## config.mk

```make
export PLATFORM = ihp-sg13g2
export DESIGN_NAME = vga_timing_gen
export DESIGN_NICKNAME = d
export VERILOG_FILES = /design/src/rtl/vga_timing_gen.sv
export SDC_FILE = /design/constraint.sdc
export NUM_CORES = 1
export LEC_CHECK = 0
export ABC_AREA = 1
export BUFFER_PORTS_ARGS = -buffer_cell sg13g2_buf_4
export CORE_MARGIN = 20
export CORE_UTILIZATION = 45
export CTS_CLUSTER_DIAMETER = 120
export DETAILED_ROUTE_END_ITERATION = 10
export PLACE_DENSITY = 0.67
export RECOVER_POWER = 100
export SLEW_MARGIN = 5
export SYNTH_ARGS = -nofsm -noshare
export SYNTH_HDL_FRONTEND = slang
export SYNTH_SLANG_ARGS = --single-unit
export TNS_END_PERCENT = 50
```

## constraint.sdc

```tcl
create_clock -name i_clock -period 4.5 [get_ports i_clock]
set_clock_uncertainty 0.05 [all_clocks]
set_input_delay 0.225 -clock i_clock [delete_from_list [all_inputs] [get_ports i_clock]]
set_output_delay 0.225 -clock i_clock [all_outputs]
set_load 0.01 [all_outputs]
```

## src/rtl/vga_timing_gen.sv

```systemverilog
// Raster timing generator: pixel prescaler, h/v counters, zero-skew syncs and strobes.
// Optional frame counter port enabled by defining VGA_TIMING_FRAME_CNT_EN.
module vga_timing_gen #(
  parameter int H_ACTIVE = 800,
  parameter int H_FRONT  = 56,
  parameter int H_SYNC   = 120,
  parameter int H_BACK   = 64,
  parameter int V_ACTIVE = 600,
  parameter int V_FRONT  = 37,
  parameter int V_SYNC   = 6,
  parameter int V_BACK   = 23,
  parameter int H_POL    = 1,
  parameter int V_POL    = 1,
  parameter int PIX_DIV  = 1,
  parameter int CNT_W    = 11
) (
  input  logic             i_clock,
  input  logic             i_reset,
  input  logic             i_enable,
  output logic [CNT_W-1:0] o_xpos,
  output logic [CNT_W-1:0] o_ypos,
  output logic             o_hsync,
  output logic             o_vsync,
  output logic             o_disp_active,
  output logic             o_line_start,
  output logic             o_frame_start
`ifdef VGA_TIMING_FRAME_CNT_EN
  ,
  output logic [15:0]      o_frame_cnt
`endif
);

  localparam int H_TOTAL = H_ACTIVE + H_FRONT + H_SYNC + H_BACK;
  localparam int V_TOTAL = V_ACTIVE + V_FRONT + V_SYNC + V_BACK;
  localparam int DIV_W   = (PIX_DIV > 1) ? $clog2(PIX_DIV) : 1;

  if (PIX_DIV < 1) begin : g_bad_div
    $error("vga_timing_gen: PIX_DIV must be >= 1");
  end
  if (H_TOTAL >= (1 << CNT_W)) begin : g_bad_h
    $error("vga_timing_gen: CNT_W too small for H_TOTAL");
  end
  if (V_TOTAL >= (1 << CNT_W)) begin : g_bad_v
    $error("vga_timing_gen: CNT_W too small for V_TOTAL");
  end

  localparam logic [CNT_W-1:0] H_LAST = CNT_W'(H_TOTAL - 1);
  localparam logic [CNT_W-1:0] V_LAST = CNT_W'(V_TOTAL - 1);
  localparam logic [CNT_W-1:0] H_ACT  = CNT_W'(H_ACTIVE);
  localparam logic [CNT_W-1:0] V_ACT  = CNT_W'(V_ACTIVE);
  localparam logic [CNT_W-1:0] H_SS   = CNT_W'(H_ACTIVE + H_FRONT);
  localparam logic [CNT_W-1:0] H_SE   = CNT_W'(H_ACTIVE + H_FRONT + H_SYNC);
  localparam logic [CNT_W-1:0] V_SS   = CNT_W'(V_ACTIVE + V_FRONT);
  localparam logic [CNT_W-1:0] V_SE   = CNT_W'(V_ACTIVE + V_FRONT + V_SYNC);
  localparam logic [DIV_W-1:0] DIV_LAST = DIV_W'(PIX_DIV - 1);
  localparam logic HS_ON = (H_POL != 0);
  localparam logic VS_ON = (V_POL != 0);

  logic [DIV_W-1:0] r_div;
  logic [CNT_W-1:0] r_x;
  logic [CNT_W-1:0] r_y;
  logic             r_hs;
  logic             r_vs;
  logic             r_de;
  logic             r_ls;
  logic             r_fs;

  logic             w_tick;
  logic             w_hwrap;
  logic             w_vwrap;
  logic [CNT_W-1:0] w_x_nxt;
  logic [CNT_W-1:0] w_y_nxt;
  logic             w_hs_nxt;
  logic             w_vs_nxt;
  logic             w_de_nxt;

  assign w_tick  = i_enable && (r_div == DIV_LAST);
  assign w_hwrap = (r_x == H_LAST);
  assign w_vwrap = (r_y == V_LAST);

  // Levels are decoded from the next position so they land with it.
  always_comb begin
    w_x_nxt = w_hwrap ? '0 : r_x + CNT_W'(1);
    w_y_nxt = r_y;
    if (w_hwrap) begin
      w_y_nxt = w_vwrap ? '0 : r_y + CNT_W'(1);
    end
    w_hs_nxt = ((w_x_nxt >= H_SS) && (w_x_nxt < H_SE)) ? HS_ON : ~HS_ON;
    w_vs_nxt = ((w_y_nxt >= V_SS) && (w_y_nxt < V_SE)) ? VS_ON : ~VS_ON;
    w_de_nxt = (w_x_nxt < H_ACT) && (w_y_nxt < V_ACT);
  end

  always_ff @(posedge i_clock) begin
    if (i_reset) begin
      r_div <= '0;
      r_x   <= H_LAST;
      r_y   <= V_LAST;
      r_hs  <= ~HS_ON;
      r_vs  <= ~VS_ON;
      r_de  <= 1'b0;
      r_ls  <= 1'b0;
      r_fs  <= 1'b0;
    end else begin
      r_ls <= w_tick && w_hwrap;
      r_fs <= w_tick && w_hwrap && w_vwrap;
      if (i_enable) begin
        r_div <= (r_div == DIV_LAST) ? '0 : r_div + DIV_W'(1);
      end
      if (w_tick) begin
        r_x  <= w_x_nxt;
        r_y  <= w_y_nxt;
        r_hs <= w_hs_nxt;
        r_vs <= w_vs_nxt;
        r_de <= w_de_nxt;
      end
    end
  end

`ifdef VGA_TIMING_FRAME_CNT_EN
  logic [15:0] r_fcnt;

  always_ff @(posedge i_clock) begin
    if (i_reset) begin
      r_fcnt <= '0;
    end else if (w_tick && w_hwrap && w_vwrap) begin
      r_fcnt <= r_fcnt + 16'd1;
    end
  end

  assign o_frame_cnt = r_fcnt;
`endif

  assign o_xpos        = r_x;
  assign o_ypos        = r_y;
  assign o_hsync       = r_hs;
  assign o_vsync       = r_vs;
  assign o_disp_active = r_de;
  assign o_line_start  = r_ls;
  assign o_frame_start = r_fs;

endmodule

```

==> results of run 1 <==
-- placed cells by master (no fill, tap or decap), types with 7 or more instances in the layout --
| cell type | Yosys | layout |
|---|---|---|
| a21oi_1 | 24 | 24 |
| buf_1 | 7 | 16 |
| dfrbpq_1 | 27 | 27 |
| dlygate4sd2_1 | 0 | 21 |
| inv_1 | 25 | 26 |
| nand2_1 | 41 | 42 |
| nand3_1 | 13 | 13 |
| nor2_1 | 25 | 26 |
| nor3_1 | 6 | 7 |
| o21ai_1 | 24 | 24 |
| tiehi | 1 | 27 |
-- cell families after synthesis --
logic type	after synthesis	share of synthesized area
simple gates	110	0.304
other cells	1	0.00239
buf+inv	33	0.0640
xor+xnor	7	0.0335
compound gates	52	0.161
flops	27	0.436
-- critical path: stages, from the launching register on --
cell and delay [ps]:
dfrbpq_1 240, nand3_1 130, nor2_1 150, nand3_1 230, nor3_1 300, xnor2_1 230
nor2b_1 150, nand3_1 80, nand2_1 40, nand2_1 70, a21oi_2 60
-- layout make-up --
cell class                 instances  area share
clock inverter                     1     0.00149
tie                               27      0.0535
multi-input combinational        169       0.406
clock buffer                       5      0.0198
inverter                          26      0.0391
sequential                        27       0.361
timing repair buffer              38       0.119
-- layer usage --
metal,vias to the layer above,GRT usage,part of all wire
Metal1,877,-,-
Metal2,702,0.136,0.51
Metal3,6,0.0948,0.48
Metal4,0,0,0.0050
Metal5,-,0,0
-- worst min path at each step --
stage	to	slack (ps)
global placement	o_disp_active	250
finish	o_disp_active	200
global route	o_ypos[0]	210
detailed placement	o_disp_active	250
floorplan	o_disp_active	260
CTS	o_disp_active	130
-- registers in the layout (all words and copies together) (netlist names) --
| signal | cells |
|---|---|
| o_ypos | 11 |
| o_disp_active | 1 |
| o_hsync | 1 |
| o_vsync | 1 |
| o_xpos | 11 |
| o_line_start | 1 |
| o_frame_start | 1 |
-- power groups by stage --
stage	Clock, mW	Sequential (mW)	Combinational (mW)
floorplan	0	0.350	0.0494
global placement	0	0.350	0.0820
CTS	0.0930	0.347	0.0827
detailed placement	0	0.351	0.0822
global route	0.103	0.347	0.0866
finish	0.0910	0.346	0.0762
-- per-stage QoR --
step	hold WS [ps]	utilization	total power, mW	std cells	worst slack, ps
global placement	246	0.565	0.432	287	2800
CTS	125	0.577	0.522	293	2770
finish	197	0.566	0.513	293	2650
detailed placement	251	0.565	0.433	287	2800
floorplan	260	-	0.399	256	2990
global route	208	0.566	0.536	293	2400
==> flow_metrics.tcl, run 1 <==
set metrics [dict create \
    cap_violations 0 \
    cts_buffer_depth 2 \
    worstReg2RegStart "o_xpos[0]" \
    die_w_um 122 \
    startpoint "o_xpos[0]" \
    slew_headroom 0.878 \
    period_needed_ps 1850 \
    leakage_nw 181 \
    rsz0062_at_grt "no" \
    seqCellArea_sq_um 1320 \
    finalInstanceArea_sq_um 3670 \
    post-dp-hpwl_um 4720 \
    fmax_mhz 541 \
    drv_slew 0 \
    grt_antenna_before_repair 0 \
    ys_seq_elements 27 \
    route.metal3.wl_um 2770 \
    syn-cell-area_sq_um 3040 \
    metal2Wirelength_um 2970 \
    status "completed" \
    hold_path_depth 2 \
    p_per_area_nw_per_um2 140 \
    wl_per_cell_um 19.7 \
    hold_class "primary input to flop" \
    via_per_inst 5.41 \
    coreArea_sq_um 6480 \
    ff2ff_path_depth 10 \
    max-vdd-ir-drop_mv 1.43 \
    fillers 409 \
    clkPwrFrac 0.177 \
    first_global_vias 1633 \
    p_comb_frac 0.149 \
    r2r-end "o_vsync" \
    syn2layout_area_growth_pct 20.7 \
    reg2reg_slack_ps 2650 \
    ios 30 \
    fin_nets 297 \
    grt_start_max_net_pins 9 \
    cts_buffers 5 \
    endpoint_kind "flop" \
    tns_ps 0 \
    start_util 0.469 \
    hold_violations 0 \
    route.detailed.drc 0 \
    multi_input_area_sq_um 1490 \
    cts_sinks 27 \
    ys.flop_type "dfrbpq_1" \
    dieHeight_um 122 \
    dr_total_vias 1585 \
    postRouteAntennaNets 0 \
    worstPathRequired_ps 4520 \
    rows 21 \
    worstMarginPinSlew_ps 306 \
    netlist-cell-type-count 26 \
    start_kind "flop" \
    switching_share 0.207 \
    cts_resized 0 \
    drv_fanout 0 \
    track_usage 0.0565 \
    dr.pass1.iters 4 \
    postCtsSetupRepairBufs 0 \
    synth_commonest_cells "nand2_1 (41), dfrbpq_1 (27), inv_1 (25), nor2_1 (25)" \
    worst-setup-path-type "flop to flop" \
    gp_congestion 0.490 \
    seqPwrFrac 0.674 \
    grt_first_pass_wirelength_um 9290 \
    diodes 0 \
    yosysWarningCount 1 \
    ys_top_cells_by_area "dfrbpq_1 (44%), nand2_1 (9.8%), a21oi_1 (7.2%)" \
    port_buffers 29 \
    yosysTopAreaCell "dfrbpq_1" \
    drtIter0Drc 50 \
    die-area_sq_um 14900 \
    netlist_instances 230 \
    ctsHoldBuffers 0 \
    setup_viol 0 \
    internal-power_mw 0.406 \
    routed_wl_um 5770 \
    routed-wl-metal4_um 29 \
    yosysTopAreaCellShare 0.436 \
    clock_latency_ps 200 \
    p_sw_mw 0.106 \
    critPathArrivalTime_ps 1870 \
    cts-root-buf "buf_4" \
    ctsHtreeMaxLevel 2 \
    place_area_sq_um 3660 \
    drive_gt1_frac 0.0273 \
    seq_area_frac_synth 0.436 \
    tritoncts "done" \
    crit_end "o_vsync" \
    min_from "i_reset" \
    grt_overflow 0 \
    layout_worst_path_cycle_share 0.411 \
    syn_area_per_cell_sq_um 13.2 \
    n_tap_cell 0 \
    synth_most_common_cell "nand2_1" \
    crit_fanout 6 \
    clkTransAtPathRegs_ps 50 \
]
No activity file was read; power rests on OpenSTA's default activity.
==> run 2: changes to the inputs <==
--- a/config.mk
+++ b/config.mk
@@ -11,7 +11,7 @@
 export CORE_UTILIZATION = 45
 export CTS_CLUSTER_DIAMETER = 120
 export DETAILED_ROUTE_END_ITERATION = 10
-export PLACE_DENSITY = 0.67
+export PLACE_DENSITY = 0.69
 export RECOVER_POWER = 100
 export SLEW_MARGIN = 5
 export SYNTH_ARGS = -nofsm -noshare
==> constraint.sdc (replaced) <==
create_clock -name i_clock -period 1.5 [get_ports i_clock]
set_clock_uncertainty 0.05 [all_clocks]
set_input_delay 0.075 -clock i_clock [delete_from_list [all_inputs] [get_ports i_clock]]
set_output_delay 0.075 -clock i_clock [all_outputs]
set_load 0.01 [all_outputs]
==> run 2 against run 1 <==
  * The run now ends with negative setup slack unresolved
  * Routed wire length rose by 19%
  * Setup slack got worse by 2700 ps
  * Combinational power rose to 4.1 times the previous value
  * Critical path type unchanged
  * Largest cell class unchanged
==> flow_metrics.tcl, run 2 (synthesis gave the netlist of run 1 again) <==
set metrics [dict create \
    dr.pass1.iters 4 \
    drive_gt1_frac 0.139 \
    startpoint "o_xpos[10]" \
    slew_headroom 0.922 \
    cp_slowest_cell "dfrbpq_1" \
    coreArea_sq_um 6480 \
    endpoint_kind "flop" \
    hold_class "primary input to flop" \
    drv_fanout 0 \
    route.detailed.drc 0 \
    fillers 381 \
    r2r-end "o_vsync" \
    grt_first_pass_wirelength_um 10600 \
    clock_latency_ps 200 \
    worstMarginPinSlew_ps 196 \
    cts-root-buf "buf_4" \
    dp_cells 315 \
    violations "negative setup slack" \
    ctsHtreeMaxLevel 2 \
    cp_top_family "simple AND/OR/NAND/NOR gates" \
    track_usage 0.0647 \
    cap_violations 0 \
    cp.depth 14 \
    worstReg2RegStart "o_xpos[10]" \
    critPathArrivalTime_ps 1560 \
    port_buffers 29 \
    path_common_cell "nand3_1" \
    die-area_sq_um 14900 \
    rsz0062_at_grt "yes" \
    layout_worst_path_cycle_share 1.02 \
    via_per_inst 5.29 \
    ios 30 \
    grt_overflow 0 \
    leakage_nw 161 \
    gp_congestion 0.490 \
    instances_no_fill 337 \
    start_kind "flop" \
    max_stage_delay_ps 200 \
    worst-setup-path-type "flop to flop" \
    path_cells "inv_2 -> nor2_1 -> nand2_1 -> nor2_2 -> nand3_1 -> buf_4 -> nor3_2 -> nand3_1 -> and2_2 -> nor2_2 -> nand3_1 -> nand2_1 -> nand2_2 -> a21oi_2" \
    die_w_um 122 \
    grt_start_max_net_pins 9 \
    cts_buffers 5 \
    p_per_area_nw_per_um2 397 \
    multi_input_area_sq_um 1560 \
    finish.utilization 0.636 \
    syn2layout_area_growth_pct 35.7 \
    routed_wl_um 6860 \
    dr_total_vias 1784 \
    drv_slew 0 \
    route.metal3.wl_um 2890 \
    wl_per_cell_um 20.4 \
    min_from "i_reset" \
    setup_viol 2 \
    n_tap_cell 0 \
    clkTransAtPathRegs_ps 60 \
    ff2ff_path_depth 14 \
    pre_cts_slack_ps -35.5 \
    max-vdd-ir-drop_mv 4.56 \
    crit_fanout 5 \
    seqCellArea_sq_um 1330 \
    drtIter0Drc 86 \
    first_global_vias 1754 \
    rows 21 \
    mostFrequentLayoutCells "buf_1 (50), nand2_1 (35), tiehi (27)" \
    diodes 0 \
    cp_num_buf_inv 2 \
    fmax_mhz 653 \
    fin_nets 339 \
    tritoncts "done" \
    status "finished, violations left" \
    routed-wl-metal4_um 162 \
    post-dp-hpwl_um 5340 \
    cts_buffer_depth 2 \
    metal2Wirelength_um 3810 \
    reg2reg_slack_ps -30 \
    setup_ws_ps -31.2 \
    postRouteAntennaNets 0 \
    worstPathRequired_ps 1520 \
    hold_violations 0 \
    dieHeight_um 122 \
    crit_end "o_vsync" \
    start_util 0.469 \
    cts_sinks 27 \
    mostFrequentLayoutCell "buf_1" \
    period_needed_ps 1530 \
    grt_antenna_before_repair 0 \
]
## run 2: cell count changes in the layout (fill, tap and decap cells not counted), moves of 2 or more
cell and delta:
dfrbpq_2 +3, buf_1 +34, dfrbpq_1 -3, nor2b_2 +3, nor2b_1 -3, nand2_1 -7
nand2_2 +7, dlygate4sd3_1 +2, buf_2 +4, buf_4 +12, dlygate4sd2_1 -8, nor2_1 -6
nor2_2 +6
## run 2: cell type report
cell class | count | area share
Inverter | 26 | 0.0352
Sequential cell | 27 | 0.322
Tie cell | 27 | 0.0476
Clock buffer | 7 | 0.0211
Timing Repair Buffer | 80 | 0.193
Multi-Input combinational cell | 169 | 0.379
Clock inverter | 1 | 0.00132
## run 2: metal layers
| metal | vias up | share of wire | track usage |
|---|---|---|---|
| Metal1 | 961 | - | - |
| Metal2 | 791 | 0.55 | 0.171 |
| Metal5 | - | 0 | 0 |
| Metal3 | 32 | 0.42 | 0.0970 |
| Metal4 | 0 | 0.024 | 0 |
## run 2: worst min-delay path by stage
| stage | endpoint | slack [ps] | cells after the start |
|---|---|---|---|
| after floorplan | o_frame_start | 190 | 0 |
| after global placement | o_vsync | 190 | 2 |
| after detailed placement | o_vsync | 190 | 2 |
| after CTS | o_vsync | -20 | 2 |
| after global routing | o_ypos[7] | 40 | 3 |
| final | o_ypos[3] | 30 | 3 |
## run 2: worst reg2reg max path: cells and delay by family, from the launching register on
kind                   cells  stage delay (ps)
and+or+nand+nor           11              980
DFF                        1              200
buffers and inverters      2              130
AOI/OAI and AO/OA          1               50
## run 2: through the flow
| step | instance area, sq um | setup TNS (ps) | hold WS, ps | power [mW] |
|---|---|---|---|---|
| after floorplan | 3230 | 0 | 192 | 1.20 |
| after global placement | 3880 | -1.24 | 186 | 1.32 |
| after detailed placement | 3880 | -70.0 | 189 | 1.33 |
| after CTS | 4080 | -9.94 | -17.3 | 1.64 |
| after global routing | 4120 | -368 | 36.5 | 1.70 |
| final | 4120 | -60.6 | 34.9 | 1.64 |
## run 2: power breakdown
group	switching [mW]	internal, mW
clock	0.162	0.140
sequential	0.0213	1.00
combinational	0.178	0.133
total	0.361	1.27
## run 2: what timing repair did
action	CTS	global route
setup buffers	7	5
hold buffers	1	1
endpoints found under the setup margin	2	5
pin swaps	13	7
gates resized for setup	12	5
endpoints found under the hold margin	2	1
==> run 3: changes to the inputs <==
==> constraint.sdc (replaced) <==
create_clock -name i_clock -period 1.5 [get_ports i_clock]
set_clock_uncertainty 0.05 [all_clocks]
set_input_delay 0.45 -clock i_clock [delete_from_list [all_inputs] [get_ports i_clock]]
set_output_delay 0.45 -clock i_clock [all_outputs]
set_load 0.01 [all_outputs]
==> run 3 against run 2 <==
  * The run still ends with negative setup slack unresolved
  * Critical path depth stayed put
  * Via count is 1.6% lower
  * Clock power hardly changed
  * Cell count stayed put
  * Highest routed layer unchanged
==> flow_metrics.tcl, run 3 (synthesis gave the netlist of run 1 again) <==
set metrics [dict create \
    rows 21 \
    metal2Wirelength_um 3190 \
    cts_buffer_depth 2 \
    violations "negative setup slack" \
    instances_no_fill 337 \
    worst-setup-path-type "flop to flop" \
    drv_fanout 0 \
    endpoint_kind "flop" \
    drv_slew 0 \
    finish.utilization 0.638 \
    fillers 382 \
    mostFrequentLayoutCell "buf_1" \
    fin_nets 339 \
    grt_overflow 0 \
    n_tap_cell 0 \
    start_util 0.469 \
    path_cells "nand3_1 -> nor2_2 -> nand3_1 -> buf_4 -> nor2b_2 -> buf_1 -> xnor2_1 -> nor2_1 -> nand2_1 -> nor2_2 -> nand2b_1 -> a21oi_2 -> nand2_2 -> a21oi_2" \
    cts-root-buf "buf_4" \
    worstReg2RegStart "o_xpos[1]" \
    clkTransAtPathRegs_ps 50 \
    die-area_sq_um 14900 \
    routed_wl_um 6300 \
    crit_fanout 6 \
    drive_gt1_frac 0.193 \
    diodes 0 \
    start_kind "flop" \
    ios 30 \
    cts_sinks 27 \
    crit_end "o_vsync" \
    pre_cts_slack_ps -9.94 \
    slew_headroom 0.919 \
    clock_latency_ps 200 \
    startpoint "o_xpos[1]" \
    coreArea_sq_um 6480 \
    grt_start_max_net_pins 9 \
    worstMarginPinSlew_ps 203 \
    max_stage_delay_ps 200 \
    critPathArrivalTime_ps 1560 \
    postRouteAntennaNets 0 \
    worstPathRequired_ps 1540 \
    ctsHoldBuffers 0 \
    routed-wl-metal4_um 93 \
    layout_worst_path_cycle_share 1.02 \
    p_per_area_nw_per_um2 395 \
    max-vdd-ir-drop_mv 6.75 \
    port_buffers 29 \
    multi_input_area_sq_um 1570 \
    gp_congestion 0.489 \
    cts_buffers 5 \
    leakage_nw 162 \
    hold_violations 0 \
    route.metal3.wl_um 3020 \
    cap_violations 0 \
    setup_viol 2 \
    dr.pass1.iters 4 \
    dieHeight_um 122 \
    ff2ff_path_depth 14 \
    via_per_inst 5.21 \
    seqCellArea_sq_um 1330 \
    die_w_um 122 \
    grt_antenna_before_repair 0 \
    post-dp-hpwl_um 5020 \
    grt_first_pass_wirelength_um 9970 \
    drtIter0Drc 76 \
    track_usage 0.0599 \
    r2r-end "o_vsync" \
    wl_per_cell_um 18.7 \
    syn2layout_area_growth_pct 36.2 \
    route.detailed.drc 0 \
    dr_total_vias 1756 \
    cp_slowest_cell "dfrbpq_2" \
    mostFrequentLayoutCells "buf_1 (50), nand2_1 (36), buf_4 (33)" \
    tritoncts "done" \
    first_global_vias 1813 \
    setup_ws_ps -27.3 \
    fmax_mhz 655 \
    dp_cells 319 \
    hold_class "flop to flop" \
    status "finished, violations left" \
    rsz0062_at_grt "yes" \
    reg2reg_slack_ps -30 \
    ctsHtreeMaxLevel 2 \
    period_needed_ps 1530 \
]
==> run 3: through the flow <==
stage	setup TNS, ps	power, mW	hold WS (ps)	instance area (sq um)
3_5_place_dp	-14.6	1.33	263	3920
5_1_grt	-475	1.71	299	4140
3_3_place_gp	-2.14	1.32	248	3920
4_1_cts	0	1.63	277	4060
6_report	-45.6	1.63	276	4140
2_1_floorplan	0	1.20	260	3230
==> run 3: how the worst min path moves through the flow <==
stage	start	to	slack, ps	cells after the start
final	o_vsync	o_vsync	280	2
after global routing	o_disp_active	o_disp_active	300	2
after CTS	o_disp_active	o_disp_active	280	2
after detailed placement	o_disp_active	o_disp_active	260	2
after global placement	o_disp_active	o_disp_active	250	2
after floorplan	o_disp_active	o_disp_active	260	2
==> run 3: report_power, final <==
| group | switching (mW) | internal [mW] |
|---|---|---|
| clock network | 0.161 | 0.140 |
| registers | 0.0225 | 1.00 |
| logic | 0.171 | 0.136 |
| total | 0.354 | 1.28 |
==> run 3: routing by layer <==
metal | track usage | share of wire | vias up
Metal3 | 0.107 | 0.48 | 16
Metal1 | - | - | 965
Metal2 | 0.136 | 0.51 | 775
Metal4 | 0 | 0.015 | 0
Metal5 | 0 | 0 | -
==> run 3: cell type report <==
cell class | instances | area share
Multi-Input combinational cell | 169 | 0.380
Inverter | 26 | 0.0351
Timing Repair Buffer | 80 | 0.193
Clock inverter | 1 | 0.00132
Clock buffer | 7 | 0.0211
Tie cell | 27 | 0.0474
Sequential cell | 27 | 0.322
==> run 3: worst max-delay path: cells and delay by family (launching register included) <==
family | cells | cell delay, ps
AO/OA/AOI/OAI | 2 | 120
XOR/XNOR | 1 | 120
buffers and inverters | 2 | 200
flip-flops | 1 | 200
AND/OR/NAND/NOR | 9 | 720
==> run 3: repair_timing <==
item / in CTS / in global routing
pin swaps: 4 / 11
resized for setup: 4 / 17
gates cloned: 0 / 0
endpoints found under the setup margin: 2 / 3
setup buffers: 4 / 6
